==> config.mk <==
export PLATFORM = ihp-sg13g2
export DESIGN_NAME = leaf_switch
export DESIGN_NICKNAME = d
export VERILOG_FILES = /design/src/rtl/noc_pkg.sv /design/src/rtl/switch_fifo.sv /design/src/rtl/leaf_switch.sv
export SDC_FILE = /design/constraint.sdc
export NUM_CORES = 2
export LEC_CHECK = 0
export BUFFER_PORTS_ARGS = -buffer_cell sg13g2_buf_2
export CORE_UTILIZATION = 70
export CTS_CLUSTER_SIZE = 4
export DETAILED_ROUTE_END_ITERATION = 10
export MAX_ROUTING_LAYER = Metal4
export PLACE_DENSITY_LB_ADDON = 0.15
export SLEW_MARGIN = 30
export SYNTH_ARGS = -nofsm -noshare
export SYNTH_HDL_FRONTEND = slang
export SYNTH_SLANG_ARGS = --single-unit
==> constraint.sdc <==
create_clock -name clk -period 7.7 [get_ports clk]
set_input_delay 0.385 -clock clk [delete_from_list [all_inputs] [get_ports clk]]
set_output_delay 0.385 -clock clk [all_outputs]
set_load 0.02 [all_outputs]
==> src/rtl/noc_pkg.sv <==
// Shared NoC constants for the leaf switch: flit geometry, header field
// positions and input/output port numbering.
package noc_pkg;

    localparam int DATA_W     = 16;
    localparam int HEADER_W   = 6;

    // Header occupies the top HEADER_W bits of a flit: {group, leaf}
    localparam int GROUP_W    = 4;
    localparam int LEAF_W     = 2;
    localparam int GROUP_MSB  = 15;
    localparam int GROUP_LSB  = 12;
    localparam int LEAF_MSB   = 11;
    localparam int LEAF_LSB   = 10;

    localparam int NUM_LOCAL  = 4;
    localparam int UPLINK_IDX = 4;
    localparam int NUM_PORTS  = NUM_LOCAL + 1;

    typedef logic [2:0] port_idx_t;

endpackage

==> src/rtl/switch_fifo.sv <==
// Circular flit buffer used at every switch input; the head entry is visible
// combinationally so a flit can leave the cycle after it is written.
module switch_fifo #(
    parameter int WIDTH = 16,
    parameter int DEPTH = 2
) (
    input  logic                         clk,
    input  logic                         reset,
    input  logic                         push_i,
    input  logic [WIDTH-1:0]             data_i,
    input  logic                         pop_i,
    output logic [WIDTH-1:0]             data_o,
    output logic                         empty_o,
    output logic [$clog2(DEPTH+1)-1:0]   count_o
);

    localparam int PTR_W = (DEPTH > 1) ? $clog2(DEPTH) : 1;
    localparam int CNT_W = $clog2(DEPTH + 1);

    logic [WIDTH-1:0] mem_q [DEPTH];
    logic [PTR_W-1:0] wrPtr_q, wrPtr_d;
    logic [PTR_W-1:0] rdPtr_q, rdPtr_d;
    logic [CNT_W-1:0] count_q, count_d;
    logic             doPush;
    logic             doPop;

    function automatic logic [PTR_W-1:0] nextPtr(input logic [PTR_W-1:0] p);
        return (p == PTR_W'(DEPTH - 1)) ? '0 : p + PTR_W'(1);
    endfunction

    // Writes into a full buffer and reads from an empty one are ignored
    assign doPush = push_i && (count_q != CNT_W'(DEPTH));
    assign doPop  = pop_i && (count_q != '0);

    always_comb begin
        wrPtr_d = wrPtr_q;
        rdPtr_d = rdPtr_q;
        count_d = count_q;
        if (doPush) wrPtr_d = nextPtr(wrPtr_q);
        if (doPop)  rdPtr_d = nextPtr(rdPtr_q);
        if (doPush && !doPop) count_d = count_q + CNT_W'(1);
        if (!doPush && doPop) count_d = count_q - CNT_W'(1);
    end

    always_ff @(posedge clk or posedge reset) begin
        if (reset) begin
            wrPtr_q <= '0;
            rdPtr_q <= '0;
            count_q <= '0;
        end else begin
            wrPtr_q <= wrPtr_d;
            rdPtr_q <= rdPtr_d;
            count_q <= count_d;
        end
    end

    always_ff @(posedge clk) begin
        if (doPush) mem_q[wrPtr_q] <= data_i;
    end

    assign data_o  = mem_q[rdPtr_q];
    assign empty_o = (count_q == '0);
    assign count_o = count_q;

endmodule

==> src/rtl/leaf_switch.sv <==
// Five-port leaf switch: four local network interfaces plus one uplink, each
// input buffered, each output registered and round-robin arbitrated.
module leaf_switch #(
    parameter int DATA_W     = noc_pkg::DATA_W,
    parameter int HEADER_W   = noc_pkg::HEADER_W,
    parameter int GROUP_ID   = 8,
    parameter int FIFO_DEPTH = 2
) (
    input  logic                clk,
    input  logic                reset,
    input  logic [4*DATA_W-1:0] loc_data_in,
    input  logic [3:0]          loc_valid_in,
    output logic [3:0]          loc_ready_out,
    output logic [4*DATA_W-1:0] loc_data_out,
    output logic [3:0]          loc_valid_out,
    input  logic [3:0]          loc_ready_in,
    input  logic [DATA_W-1:0]   up_data_in,
    input  logic                up_valid_in,
    output logic                up_ready_out,
    output logic [DATA_W-1:0]   up_data_out,
    output logic                up_valid_out,
    input  logic                up_ready_in,
    output logic [7:0]          drop_count
);

    import noc_pkg::*;

    localparam int CNT_W = $clog2(FIFO_DEPTH + 1);

    logic [DATA_W-1:0]    inData     [NUM_PORTS];
    logic [DATA_W-1:0]    headData   [NUM_PORTS];
    logic [CNT_W-1:0]     fifoCount  [NUM_PORTS];
    port_idx_t            headDest   [NUM_PORTS];
    logic [NUM_PORTS-1:0] inValid;
    logic [NUM_PORTS-1:0] inReady;
    logic [NUM_PORTS-1:0] outReady;
    logic [NUM_PORTS-1:0] fifoPush;
    logic [NUM_PORTS-1:0] fifoPop;
    logic [NUM_PORTS-1:0] fifoEmpty;
    logic [NUM_PORTS-1:0] headDrop;

    logic [NUM_PORTS-1:0] outValid_q, outValid_d;
    logic [DATA_W-1:0]    outData_q  [NUM_PORTS];
    logic [DATA_W-1:0]    outData_d  [NUM_PORTS];
    port_idx_t            rrPtr_q    [NUM_PORTS];
    port_idx_t            rrPtr_d    [NUM_PORTS];
    logic [7:0]           dropCount_q, dropCount_d;

    always_comb begin
        for (int i = 0; i < NUM_LOCAL; i++) begin
            inData[i]   = loc_data_in[i*DATA_W +: DATA_W];
            inValid[i]  = loc_valid_in[i];
            outReady[i] = loc_ready_in[i];
        end
        inData[UPLINK_IDX]   = up_data_in;
        inValid[UPLINK_IDX]  = up_valid_in;
        outReady[UPLINK_IDX] = up_ready_in;
    end

    // Ready comes only from the registered fill level, so a full buffer never
    // accepts a flit even if its head leaves in the same cycle
    always_comb begin
        for (int i = 0; i < NUM_PORTS; i++) begin
            inReady[i] = !reset && (fifoCount[i] != CNT_W'(FIFO_DEPTH));
        end
    end

    assign fifoPush      = inValid & inReady;
    assign loc_ready_out = inReady[NUM_LOCAL-1:0];
    assign up_ready_out  = inReady[UPLINK_IDX];

    for (genvar g = 0; g < NUM_PORTS; g++) begin : gFifo
        switch_fifo #(
            .WIDTH (DATA_W),
            .DEPTH (FIFO_DEPTH)
        ) uFifo (
            .clk     (clk),
            .reset   (reset),
            .push_i  (fifoPush[g]),
            .data_i  (inData[g]),
            .pop_i   (fifoPop[g]),
            .data_o  (headData[g]),
            .empty_o (fifoEmpty[g]),
            .count_o (fifoCount[g])
        );
    end

    // Foreign-group flits from the uplink have nowhere to go and are discarded
    always_comb begin
        for (int i = 0; i < NUM_PORTS; i++) begin
            logic localHit;
            localHit    = (headData[i][DATA_W-1 -: GROUP_W] == GROUP_W'(GROUP_ID));
            headDest[i] = localHit ? port_idx_t'(headData[i][DATA_W-HEADER_W +: LEAF_W])
                                   : port_idx_t'(UPLINK_IDX);
            headDrop[i] = (i == UPLINK_IDX) && !fifoEmpty[i] && !localHit;
        end
    end

    // rrPtr holds the first input to consider, i.e. one past the last winner
    always_comb begin
        logic       found;
        logic [3:0] sum;
        port_idx_t  cand;
        found      = 1'b0;
        sum        = '0;
        cand       = '0;
        fifoPop    = headDrop;
        outValid_d = outValid_q;
        outData_d  = outData_q;
        rrPtr_d    = rrPtr_q;
        for (int o = 0; o < NUM_PORTS; o++) begin
            found = 1'b0;
            if (outValid_q[o] && outReady[o]) outValid_d[o] = 1'b0;
            if (!outValid_q[o] || outReady[o]) begin
                for (int k = 0; k < NUM_PORTS; k++) begin
                    sum = {1'b0, rrPtr_q[o]} + 4'(k);
                    if (sum >= 4'(NUM_PORTS)) sum = sum - 4'(NUM_PORTS);
                    cand = sum[2:0];
                    if (!found && !fifoEmpty[cand] && !headDrop[cand] &&
                        (headDest[cand] == port_idx_t'(o))) begin
                        found         = 1'b1;
                        fifoPop[cand] = 1'b1;
                        outValid_d[o] = 1'b1;
                        outData_d[o]  = headData[cand];
                        rrPtr_d[o]    = (cand == port_idx_t'(NUM_PORTS - 1)) ? '0
                                                                             : cand + 3'd1;
                    end
                end
            end
        end
    end

    always_comb begin
        dropCount_d = dropCount_q;
        if (headDrop[UPLINK_IDX] && (dropCount_q != 8'hFF)) dropCount_d = dropCount_q + 8'd1;
    end

    always_ff @(posedge clk or posedge reset) begin
        if (reset) begin
            outValid_q  <= '0;
            dropCount_q <= '0;
            for (int o = 0; o < NUM_PORTS; o++) begin
                outData_q[o] <= '0;
                rrPtr_q[o]   <= '0;
            end
        end else begin
            outValid_q  <= outValid_d;
            dropCount_q <= dropCount_d;
            for (int o = 0; o < NUM_PORTS; o++) begin
                outData_q[o] <= outData_d[o];
                rrPtr_q[o]   <= rrPtr_d[o];
            end
        end
    end

    always_comb begin
        for (int o = 0; o < NUM_LOCAL; o++) begin
            loc_data_out[o*DATA_W +: DATA_W] = outData_q[o];
        end
    end

    assign loc_valid_out = outValid_q[NUM_LOCAL-1:0];
    assign up_data_out   = outData_q[UPLINK_IDX];
    assign up_valid_out  = outValid_q[UPLINK_IDX];
    assign drop_count    = dropCount_q;

endmodule

After elaboration in Yosys (flattened, before gate mapping)
Memory sizes are Yosys's and may differ from the RTL's.
Index checks and enable logic that the tools add are counted.
{"block": "totals", "ramBits": 160, "memories": 5, "register_bits": 128, "output_inout_bits": 98, "in_bits": 92, "romBits": 0, "wordCells": 1165, "latch_bits": 0}
{"block": "op_classes", "add_sub_neg": 91, "n_lt_le_gt_ge": 100, "div_mod_pow": 0, "n_reduce_logical": 250, "eq_ne": 56, "bitwise_logic": 51, "muxes": 585, "n_mul": 0, "n_shift": 0}
{"name": "gFifo[0].uFifo.mem_q", "words": 2, "width": 16, "read_ports": 1, "rd_clocked_by_memory_dff": 0, "write_ports": 1, "line_no": "switch_fifo.sv:20", "rtl": "logic [WIDTH-1:0] mem_q [DEPTH];"}
{"name": "gFifo[1].uFifo.mem_q", "words": 2, "width": 16, "read_ports": 1, "rd_clocked_by_memory_dff": 0, "write_ports": 1, "line_no": "switch_fifo.sv:20"}
{"name": "gFifo[2].uFifo.mem_q", "words": 2, "width": 16, "read_ports": 1, "rd_clocked_by_memory_dff": 0, "write_ports": 1, "line_no": "switch_fifo.sv:20"}
{"name": "gFifo[3].uFifo.mem_q", "words": 2, "width": 16, "read_ports": 1, "rd_clocked_by_memory_dff": 0, "write_ports": 1, "line_no": "switch_fifo.sv:20"}
{"name": "gFifo[4].uFifo.mem_q", "words": 2, "width": 16, "read_ports": 1, "rd_clocked_by_memory_dff": 0, "write_ports": 1, "line_no": "switch_fifo.sv:20"}
{"cell": "binary-select mux 16 bit (select 3 bit)", "n": 25}
{"cell": "2-to-1 mux 16 bit", "n": 75}
{"cell": "2-to-1 mux 3 bit", "n": 155}
{"cell": "2-to-1 mux 5 bit", "n": 50}
{"cell": "binary-select mux 3 bit (select 3 bit)", "n": 25}
{"cell": "2-to-1 mux 1 bit", "n": 170}
{"cell": "binary-select mux 1 bit (select 3 bit)", "n": 50}
{"cell": "logical AND 1 bit", "n": 127}
{"cell": "OR 5 bit", "n": 25}
{"cell": "greater-or-equal comparator 4 bit (second input constant)", "n": 25}
{"cell": "less-than comparator 3 x 4 -> 1 bit (second input constant)", "n": 25}
{"cell": "NOT 3 -> 4 bit", "n": 25}
{"cell": "equality test 3 bit (second input constant)", "n": 30}
{"cell": "logical NOT 1 bit", "n": 88}
{"cell": "greater-or-equal comparator 4 x 3 -> 1 bit (second input constant)", "n": 20}
{"cell": "adder 3 x 1 -> 3 bit (second input constant)", "n": 25}
{"cell": "demux 1 bit (select 3 bit)", "n": 25}
{"cell": "greater-or-equal comparator 3 x 1 -> 1 bit (second input constant)", "n": 25}
{"cell": "subtractor 3 bit (second input constant)", "n": 25}
{"cell": "adder 3 x 2 -> 4 bit (second input constant)", "n": 10}
{"cell": "equality test 3 x 2 -> 1 bit (second input constant)", "n": 10}
{"cell": "nonzero test 5 bit", "n": 5}
{"cell": "adder 3 x 1 -> 4 bit (second input constant)", "n": 5}
{"cell": "adder 3 x 3 -> 4 bit (second input constant)", "n": 5}
{"cell": "other kinds (16)", "n": 83}

Longest topological paths before layout
{"block": "logic_depth", "ltp_word": 100, "ltp_mapped": 20, "depth_no_buf": 12}

Cells and area by module
From an unflattened synthesis, not the netlist that was laid out.
{"block": "hier_totals", "hier_cells": 4919, "area_unflattened_um2": 64553.3}
{"mod": "leaf_switch", "seq_area_each_um2": 5290.8, "cells_each": 4359, "area_per_inst_um2": 49484.7, "instances": 1}
{"mod": "switch_fifo", "seq_area_each_um2": 1763.6, "cells_each": 112, "area_per_inst_um2": 3013.7, "instances": 5}

Worst setup path after synthesis
No wires, ideal clock.
{"block": "synth_path", "kind": "reg-to-reg", "start": "register gFifo[2].uFifo.rdPtr_q", "end": "register gFifo[2].uFifo.count_q[1]", "t_arrival_ns": 2.228, "period_less_slack_ns": 2.350, "path_buffers": 7, "setup_time_ns": 0.122, "stages_incl_launch_ff": 19, "slack_ns": 5.350, "required_ns": 7.578, "path_cell_list": "dfrbpq_1 buf_8 buf_4 mux2_1 buf_4 buf_8 or4_1 a221oi_1 nand3b_1 a221oi_1 buf_2 and3_1 buf_2 mux4_1 a22oi_1 and4_1 buf_4 mux2_1 xnor2_1"}
{"block": "synth_via", "elab_chain_len": 98, "word_cells_on_any_way": 308, "classes_between": "21 x eq/ne; 167 x mux; 24 x bitwise; 95 x reduce/logical; 1 x memory"}
{"item": "start: declaration", "line_no": "switch_fifo.sv:22", "rtl": "logic [PTR_W-1:0] rdPtr_q, rdPtr_d;"}
{"item": "start signal: assignment", "line_no": "switch_fifo.sv:52", "rtl": "rdPtr_q <= rdPtr_d;"}
{"item": "memory (2 x 16 bit) *"}
{"item": "equality test 4 bit", "line_no": "leaf_switch.sv:92", "rtl": "localHit = (headData[i][DATA_W-1 -: GROUP_W] == GROUP_W'(GROUP_ID));"}
{"item": "2-to-1 mux 3 bit *", "line_no": "leaf_switch.sv:93", "rtl": "headDest[i] = localHit ? port_idx_t'(headData[i][DATA_W-HEADER_W +: LEAF_W])"}
{"item": "binary-select mux 3 bit (select 3 bit)", "line_no": "leaf_switch.sv:120", "rtl": "(headDest[cand] == port_idx_t'(o))) begin"}
{"item": "2-to-1 mux 3 bit (not written as such) (2 in a row)", "line_no": "leaf_switch.sv:120"}
{"item": "logical NOT 3 bit", "line_no": "leaf_switch.sv:120"}
{"item": "logical AND 1 bit", "line_no": "leaf_switch.sv:119", "rtl": "if (!found && !fifoEmpty[cand] && !headDrop[cand] &&"}
{"item": "2-to-1 mux 1 bit", "line_no": "leaf_switch.sv:119"}
{"item": "[81 not listed]"}
{"item": "2-to-1 mux 5 bit", "line_no": "leaf_switch.sv:114", "rtl": "if (!outValid_q[o] || outReady[o]) begin"}
{"item": "OR 5 bit (no line)"}
{"item": "2-to-1 mux 5 bit", "line_no": "leaf_switch.sv:119"}
{"item": "2-to-1 mux 5 bit *", "line_no": "leaf_switch.sv:114"}
{"item": "logical AND 1 bit *", "line_no": "switch_fifo.sv:33", "rtl": "assign doPop = pop_i && (count_q != '0);"}
{"item": "logical NOT 1 bit", "line_no": "switch_fifo.sv:41", "rtl": "if (doPush && !doPop) count_d = count_q + CNT_W'(1);"}
{"item": "logical AND 1 bit", "line_no": "switch_fifo.sv:41"}
{"item": "nonzero test 2 bit (no line)"}
{"item": "end signal: assignment", "line_no": "switch_fifo.sv:53", "rtl": "count_q <= count_d;"}
{"item": "end: declaration", "line_no": "switch_fifo.sv:23", "rtl": "logic [CNT_W-1:0] count_q, count_d;"}
Mark *: on every way between the ends. The rest lies on a longest branch, timed or not. The select of a mux whose other input is x is not followed.
A chain may end at the register's enable or synchronous reset.

Final worst setup path
{"block": "layout_path", "start": "register rrPtr_q[8] (netlist name)", "end": "register gFifo[4].uFifo.rdPtr_q"}
{"block": "layout_via", "elab_chain_len": 66, "word_cells_on_any_way": 176, "classes_between": "9 x add/sub; 15 x order compare; 5 x eq/ne; 93 x mux; 20 x bitwise; 34 x reduce/logical"}
{"item": "start: declaration", "line_no": "leaf_switch.sv:45", "rtl": "port_idx_t rrPtr_q [NUM_PORTS];"}
{"item": "start signal: indexed assignment", "line_no": "leaf_switch.sv:151", "rtl": "rrPtr_q[o] <= rrPtr_d[o];"}
{"item": "subtractor 3 bit or greater-or-equal comparator 3 bit (tied branches)", "line_no": "leaf_switch.sv:117", "rtl": "if (sum >= 4'(NUM_PORTS)) sum = sum - 4'(NUM_PORTS);"}
{"item": "2-to-1 mux 3 bit", "line_no": "leaf_switch.sv:117"}
{"item": "2-to-1 mux 3 bit", "line_no": "leaf_switch.sv:114"}
{"item": "NOT 3 -> 4 bit (not written as such)", "line_no": "leaf_switch.sv:120"}
{"item": "binary-select mux 3 bit (select 3 bit)", "line_no": "leaf_switch.sv:120"}
{"item": "2-to-1 mux 3 bit (not written as such) (2 in a row)", "line_no": "leaf_switch.sv:120"}
{"item": "equality test 3 x 2 -> 1 bit", "line_no": "leaf_switch.sv:120"}
{"item": "logical AND 1 bit", "line_no": "leaf_switch.sv:119"}
{"item": "[49 not listed]"}
{"item": "2-to-1 mux 5 bit", "line_no": "leaf_switch.sv:114"}
{"item": "OR 5 bit (no line)"}
{"item": "2-to-1 mux 5 bit", "line_no": "leaf_switch.sv:119"}
{"item": "2-to-1 mux 5 bit", "line_no": "leaf_switch.sv:114"}
{"item": "OR 5 bit (no line)"}
{"item": "2-to-1 mux 5 bit", "line_no": "leaf_switch.sv:119"}
{"item": "2-to-1 mux 5 bit *", "line_no": "leaf_switch.sv:114"}
{"item": "logical AND 1 bit *", "line_no": "switch_fifo.sv:33"}
{"item": "end signal: assignment", "line_no": "switch_fifo.sv:52"}
{"item": "end: declaration", "line_no": "switch_fifo.sv:22"}
Marked as above.

==> metrics.md <==
| Metric | Value |
|---|---|
| Worst slew pin tran | `1.272 ns` |
| Endpoints failing hold | `0` |
| Share of cells above drive strength 1 | `0.06360` |
| Max Transition Viols Final | `0` |
| Crit Path Max Fanout | `8` |
| CP required | `7.89 ns` |
| DRC viols | `0` |
| Die ar. | `114,800 sq um` |
| Post-DP HPWL | `179,900 um` |
| Clock Skew | `0.03406 ns` |
| Pins over their fanout limit | `1` |
| Kind of critical path | `flop to flop` |
| HP Start | `loc_data_in[4]` |
| Post-CTS setup buffer count | `0` |
| Synth area leaders | `dfrbpq_1 (22%), mux2_1 (10%), o21ai_1 (8.9%)` |
| Largest net degree at the start of global routing | `17` |
| Ys Warns | `1` |
| Final period util | `0.4985` |
| Critical path's slowest cell | `nor4_1` |
| Final GP Congestion | `0.9414` |
| Die height | `338.8 um` |
| Library cells used by synthesis | `42` |
| Global-route wire length before repair | `336,800 um` |
| Synthesis-to-finish area growth | `7.826%` |
| Setup-failing EPs final | `0` |
| Crit path buffers/inverters | `2` |
| Crit end category | `flop` |
| Post-Syn Instances | `5,140` |
| Final #Nets | `5,558` |
| Crit path DAT | `4.03 ns` |
| Hold path cells | `2` |
| DR pass1 iterations | `10` |
| Sink Count | `288` |
| Final Critical Period | `3.838 ns` |
| Crit path max-delay family | `simple AND/OR/NAND/NOR gates` |
| Register area share after synthesis | `0.2185` |
| Count leader, synth | `o21ai_1` |
| Diode count | `0` |
| Vias in the first global route | `40,780` |
| CTS tree | `built` |
| Worst-path clk slew | `0.02 ns` |
| Initial core utilization | `0.7130` |
| Avg Cell Area, Syn | `12.57 sq um` |
| Routed len/inst | `43.29 um` |
| R2R Path Start | `rrPtr_q[8]` |
| Clk Latency, worst-skew pair | `0.35 ns` |
| Max Buffers Root-to-Sink | `3` |
| H-tree depth | `4` |
| Failing checks | `max-fanout violations` |
| Yosys top cell area share | `0.2185` |
| Top cells by instance count after synthesis | `o21ai_1 (632), nor2_1 (579), a21oi_1 (563), buf_1 (497), nand2_1 (487)` |
| Core area | `90,590 sq um` |
| Synthesized area | `64,590 sq um` |
| CTS Buf Count | `89` |
| Routed WL | `236,900 um` |
| Total gr overflow | `0` |
| Max Clk Rate | `260.5 MHz` |
| Mux cell area share after synthesis | `0.1545` |
| Initial antenna violation count | `0` |
| Worst r2r path cells | `14` |
| Die width | `338.8 um` |
| Max cap viols | `0` |
| Simple-gate area share of the yosys netlist | `0.2300` |
| Main combinational cell family by area after synthesis | `compound AO/OA/AOI/OAI gates` |
| Via density per instance | `8.422` |
| XOR/XNOR Fraction of Synth Area | `0.009215` |
| FF+latch count, synth | `288` |
| CP startpoint | `rrPtr_q[8]` |
| CP Depth | `14` |
| Post-synth top flop | `dfrbpq_1` |
| CTS Root Cell | `buf_16` |
| # rows | `79` |
| Complex-gate fraction of the synthesized area | `0.2693` |
| Hold-fix buffers at CTS | `0` |
| Most common cell on crit path | `buf_1` |
| Crit start category | `flop` |
| R2r setup slk | `3.86 ns` |
| Via count | `46,090` |
| Post-DRT Antenna Nets | `0` |
| CTS resizes | `0` |
| Max-slew headroom | `0.4928` |
| Buffers on Ports | `189` |
| Ports | `190` |
| Initial DRC count | `8,177` |
| CP max stage delay | `0.43 ns` |
| CP Cell Sequence | `buf_1 > buf_1 > nand2b_1 > nand2_1 > nor2_1 > and2_1 > nor4_1 > a221oi_1 > nand3_1 > nand2_2 > o21ai_1 > nand4_1 > nor2_2 > xnor2_1` |
| Fin Setup TNS | `0 ns` |
| Largest area contributor in the netlist | `dfrbpq_1` |
| Hold WC Path Type | `input pin to flop` |
| # Taps | `0` |
| Gr usage total | `0.3542` |
| Outcome | `finished with violations` |
| RSZ-0062 raised after global routing | `no` |
==> layout by cell type (no fill, tap or decap), drive strengths merged, types with 99 or more instances in the layout <==
cell,n
a21oi,569
nor2b,99
a22oi,232
mux2,365
and2,99
nand2,492
o21ai,632
a21o,105
buf,987
tiehi,160
nor3,119
nor2,589
dfrbpq,288
a221oi,180
==> worst paths after layout <==
kind                                              endpoint
worst min-delay path            gFifo[0].uFifo.mem_q[0][4]
worst min register to register            loc_data_out[60]
max in group asynchronous           gFifo[2].uFifo.wrPtr_q
min in group asynchronous                 loc_data_out[48]
worst max-delay path                gFifo[4].uFifo.rdPtr_q
worst max register to register      gFifo[4].uFifo.rdPtr_q
==> metal layers <==
layer / GRT usage / up-vias / wire, um
Metal3: 0.4166 / 6246 / 107000
Metal5: - / - / 0
Metal2: 0.5771 / 20870 / 82220
Metal4: 0.05244 / 0 / 47660
Metal1: - / 18970 / -
==> flip-flops by register name (all words and copies together) (netlist names) <==
| register | cells |
|---|---|
| drop_count | 8 |
| gFifo.uFifo.count_o | 10 |
| gFifo.uFifo.mem_q | 160 |
| gFifo.uFifo.rdPtr_q | 5 |
| gFifo.uFifo.wrPtr_q | 5 |
| loc_data_out | 64 |
| outValid_q | 5 |
| rrPtr_q | 15 |
| up_data_out | 16 |
==> layout make-up <==
cell class | count | area [sq um]
clock buffer | 97 | 4400
inverter | 63 | 348.4
sequential | 288 | 14110
timing repair buffer | 890 | 6802
multi-input combinational | 3974 | 42830
fill | 4120 | 20940
tie | 160 | 1161
==> kinds of logic (layout without fill, tap and decap cells) <==
kind of cell	count (synthesis)	after routing
and+or+nand+nor	1762	1762
buffers and inverters	877	1050
DFF	288	288
AOI/OAI and AO/OA	1718	1718
muxes	453	453
xor gates and xnor gates	41	41
other	1	160
==> through the flow <==
step           area [sq um]  cells  setup slack, ns  utilization  hold WS [ns]
2_1_floorplan         65750   5299            4.801            -        0.2660
3_3_place_gp          65250   5375            4.217       0.7203        0.2629
3_5_place_dp          65250   5375            4.147       0.7203        0.2644
4_1_cts               69650   5472            4.094       0.7688        0.1584
5_1_grt               69650   5472            3.772       0.7688       0.07506
6_report              69650   5472            3.862       0.7688        0.2336
Power is not shown: default switching activity piles up to over one toggle a cycle in this logic, so the estimate is an artifact.
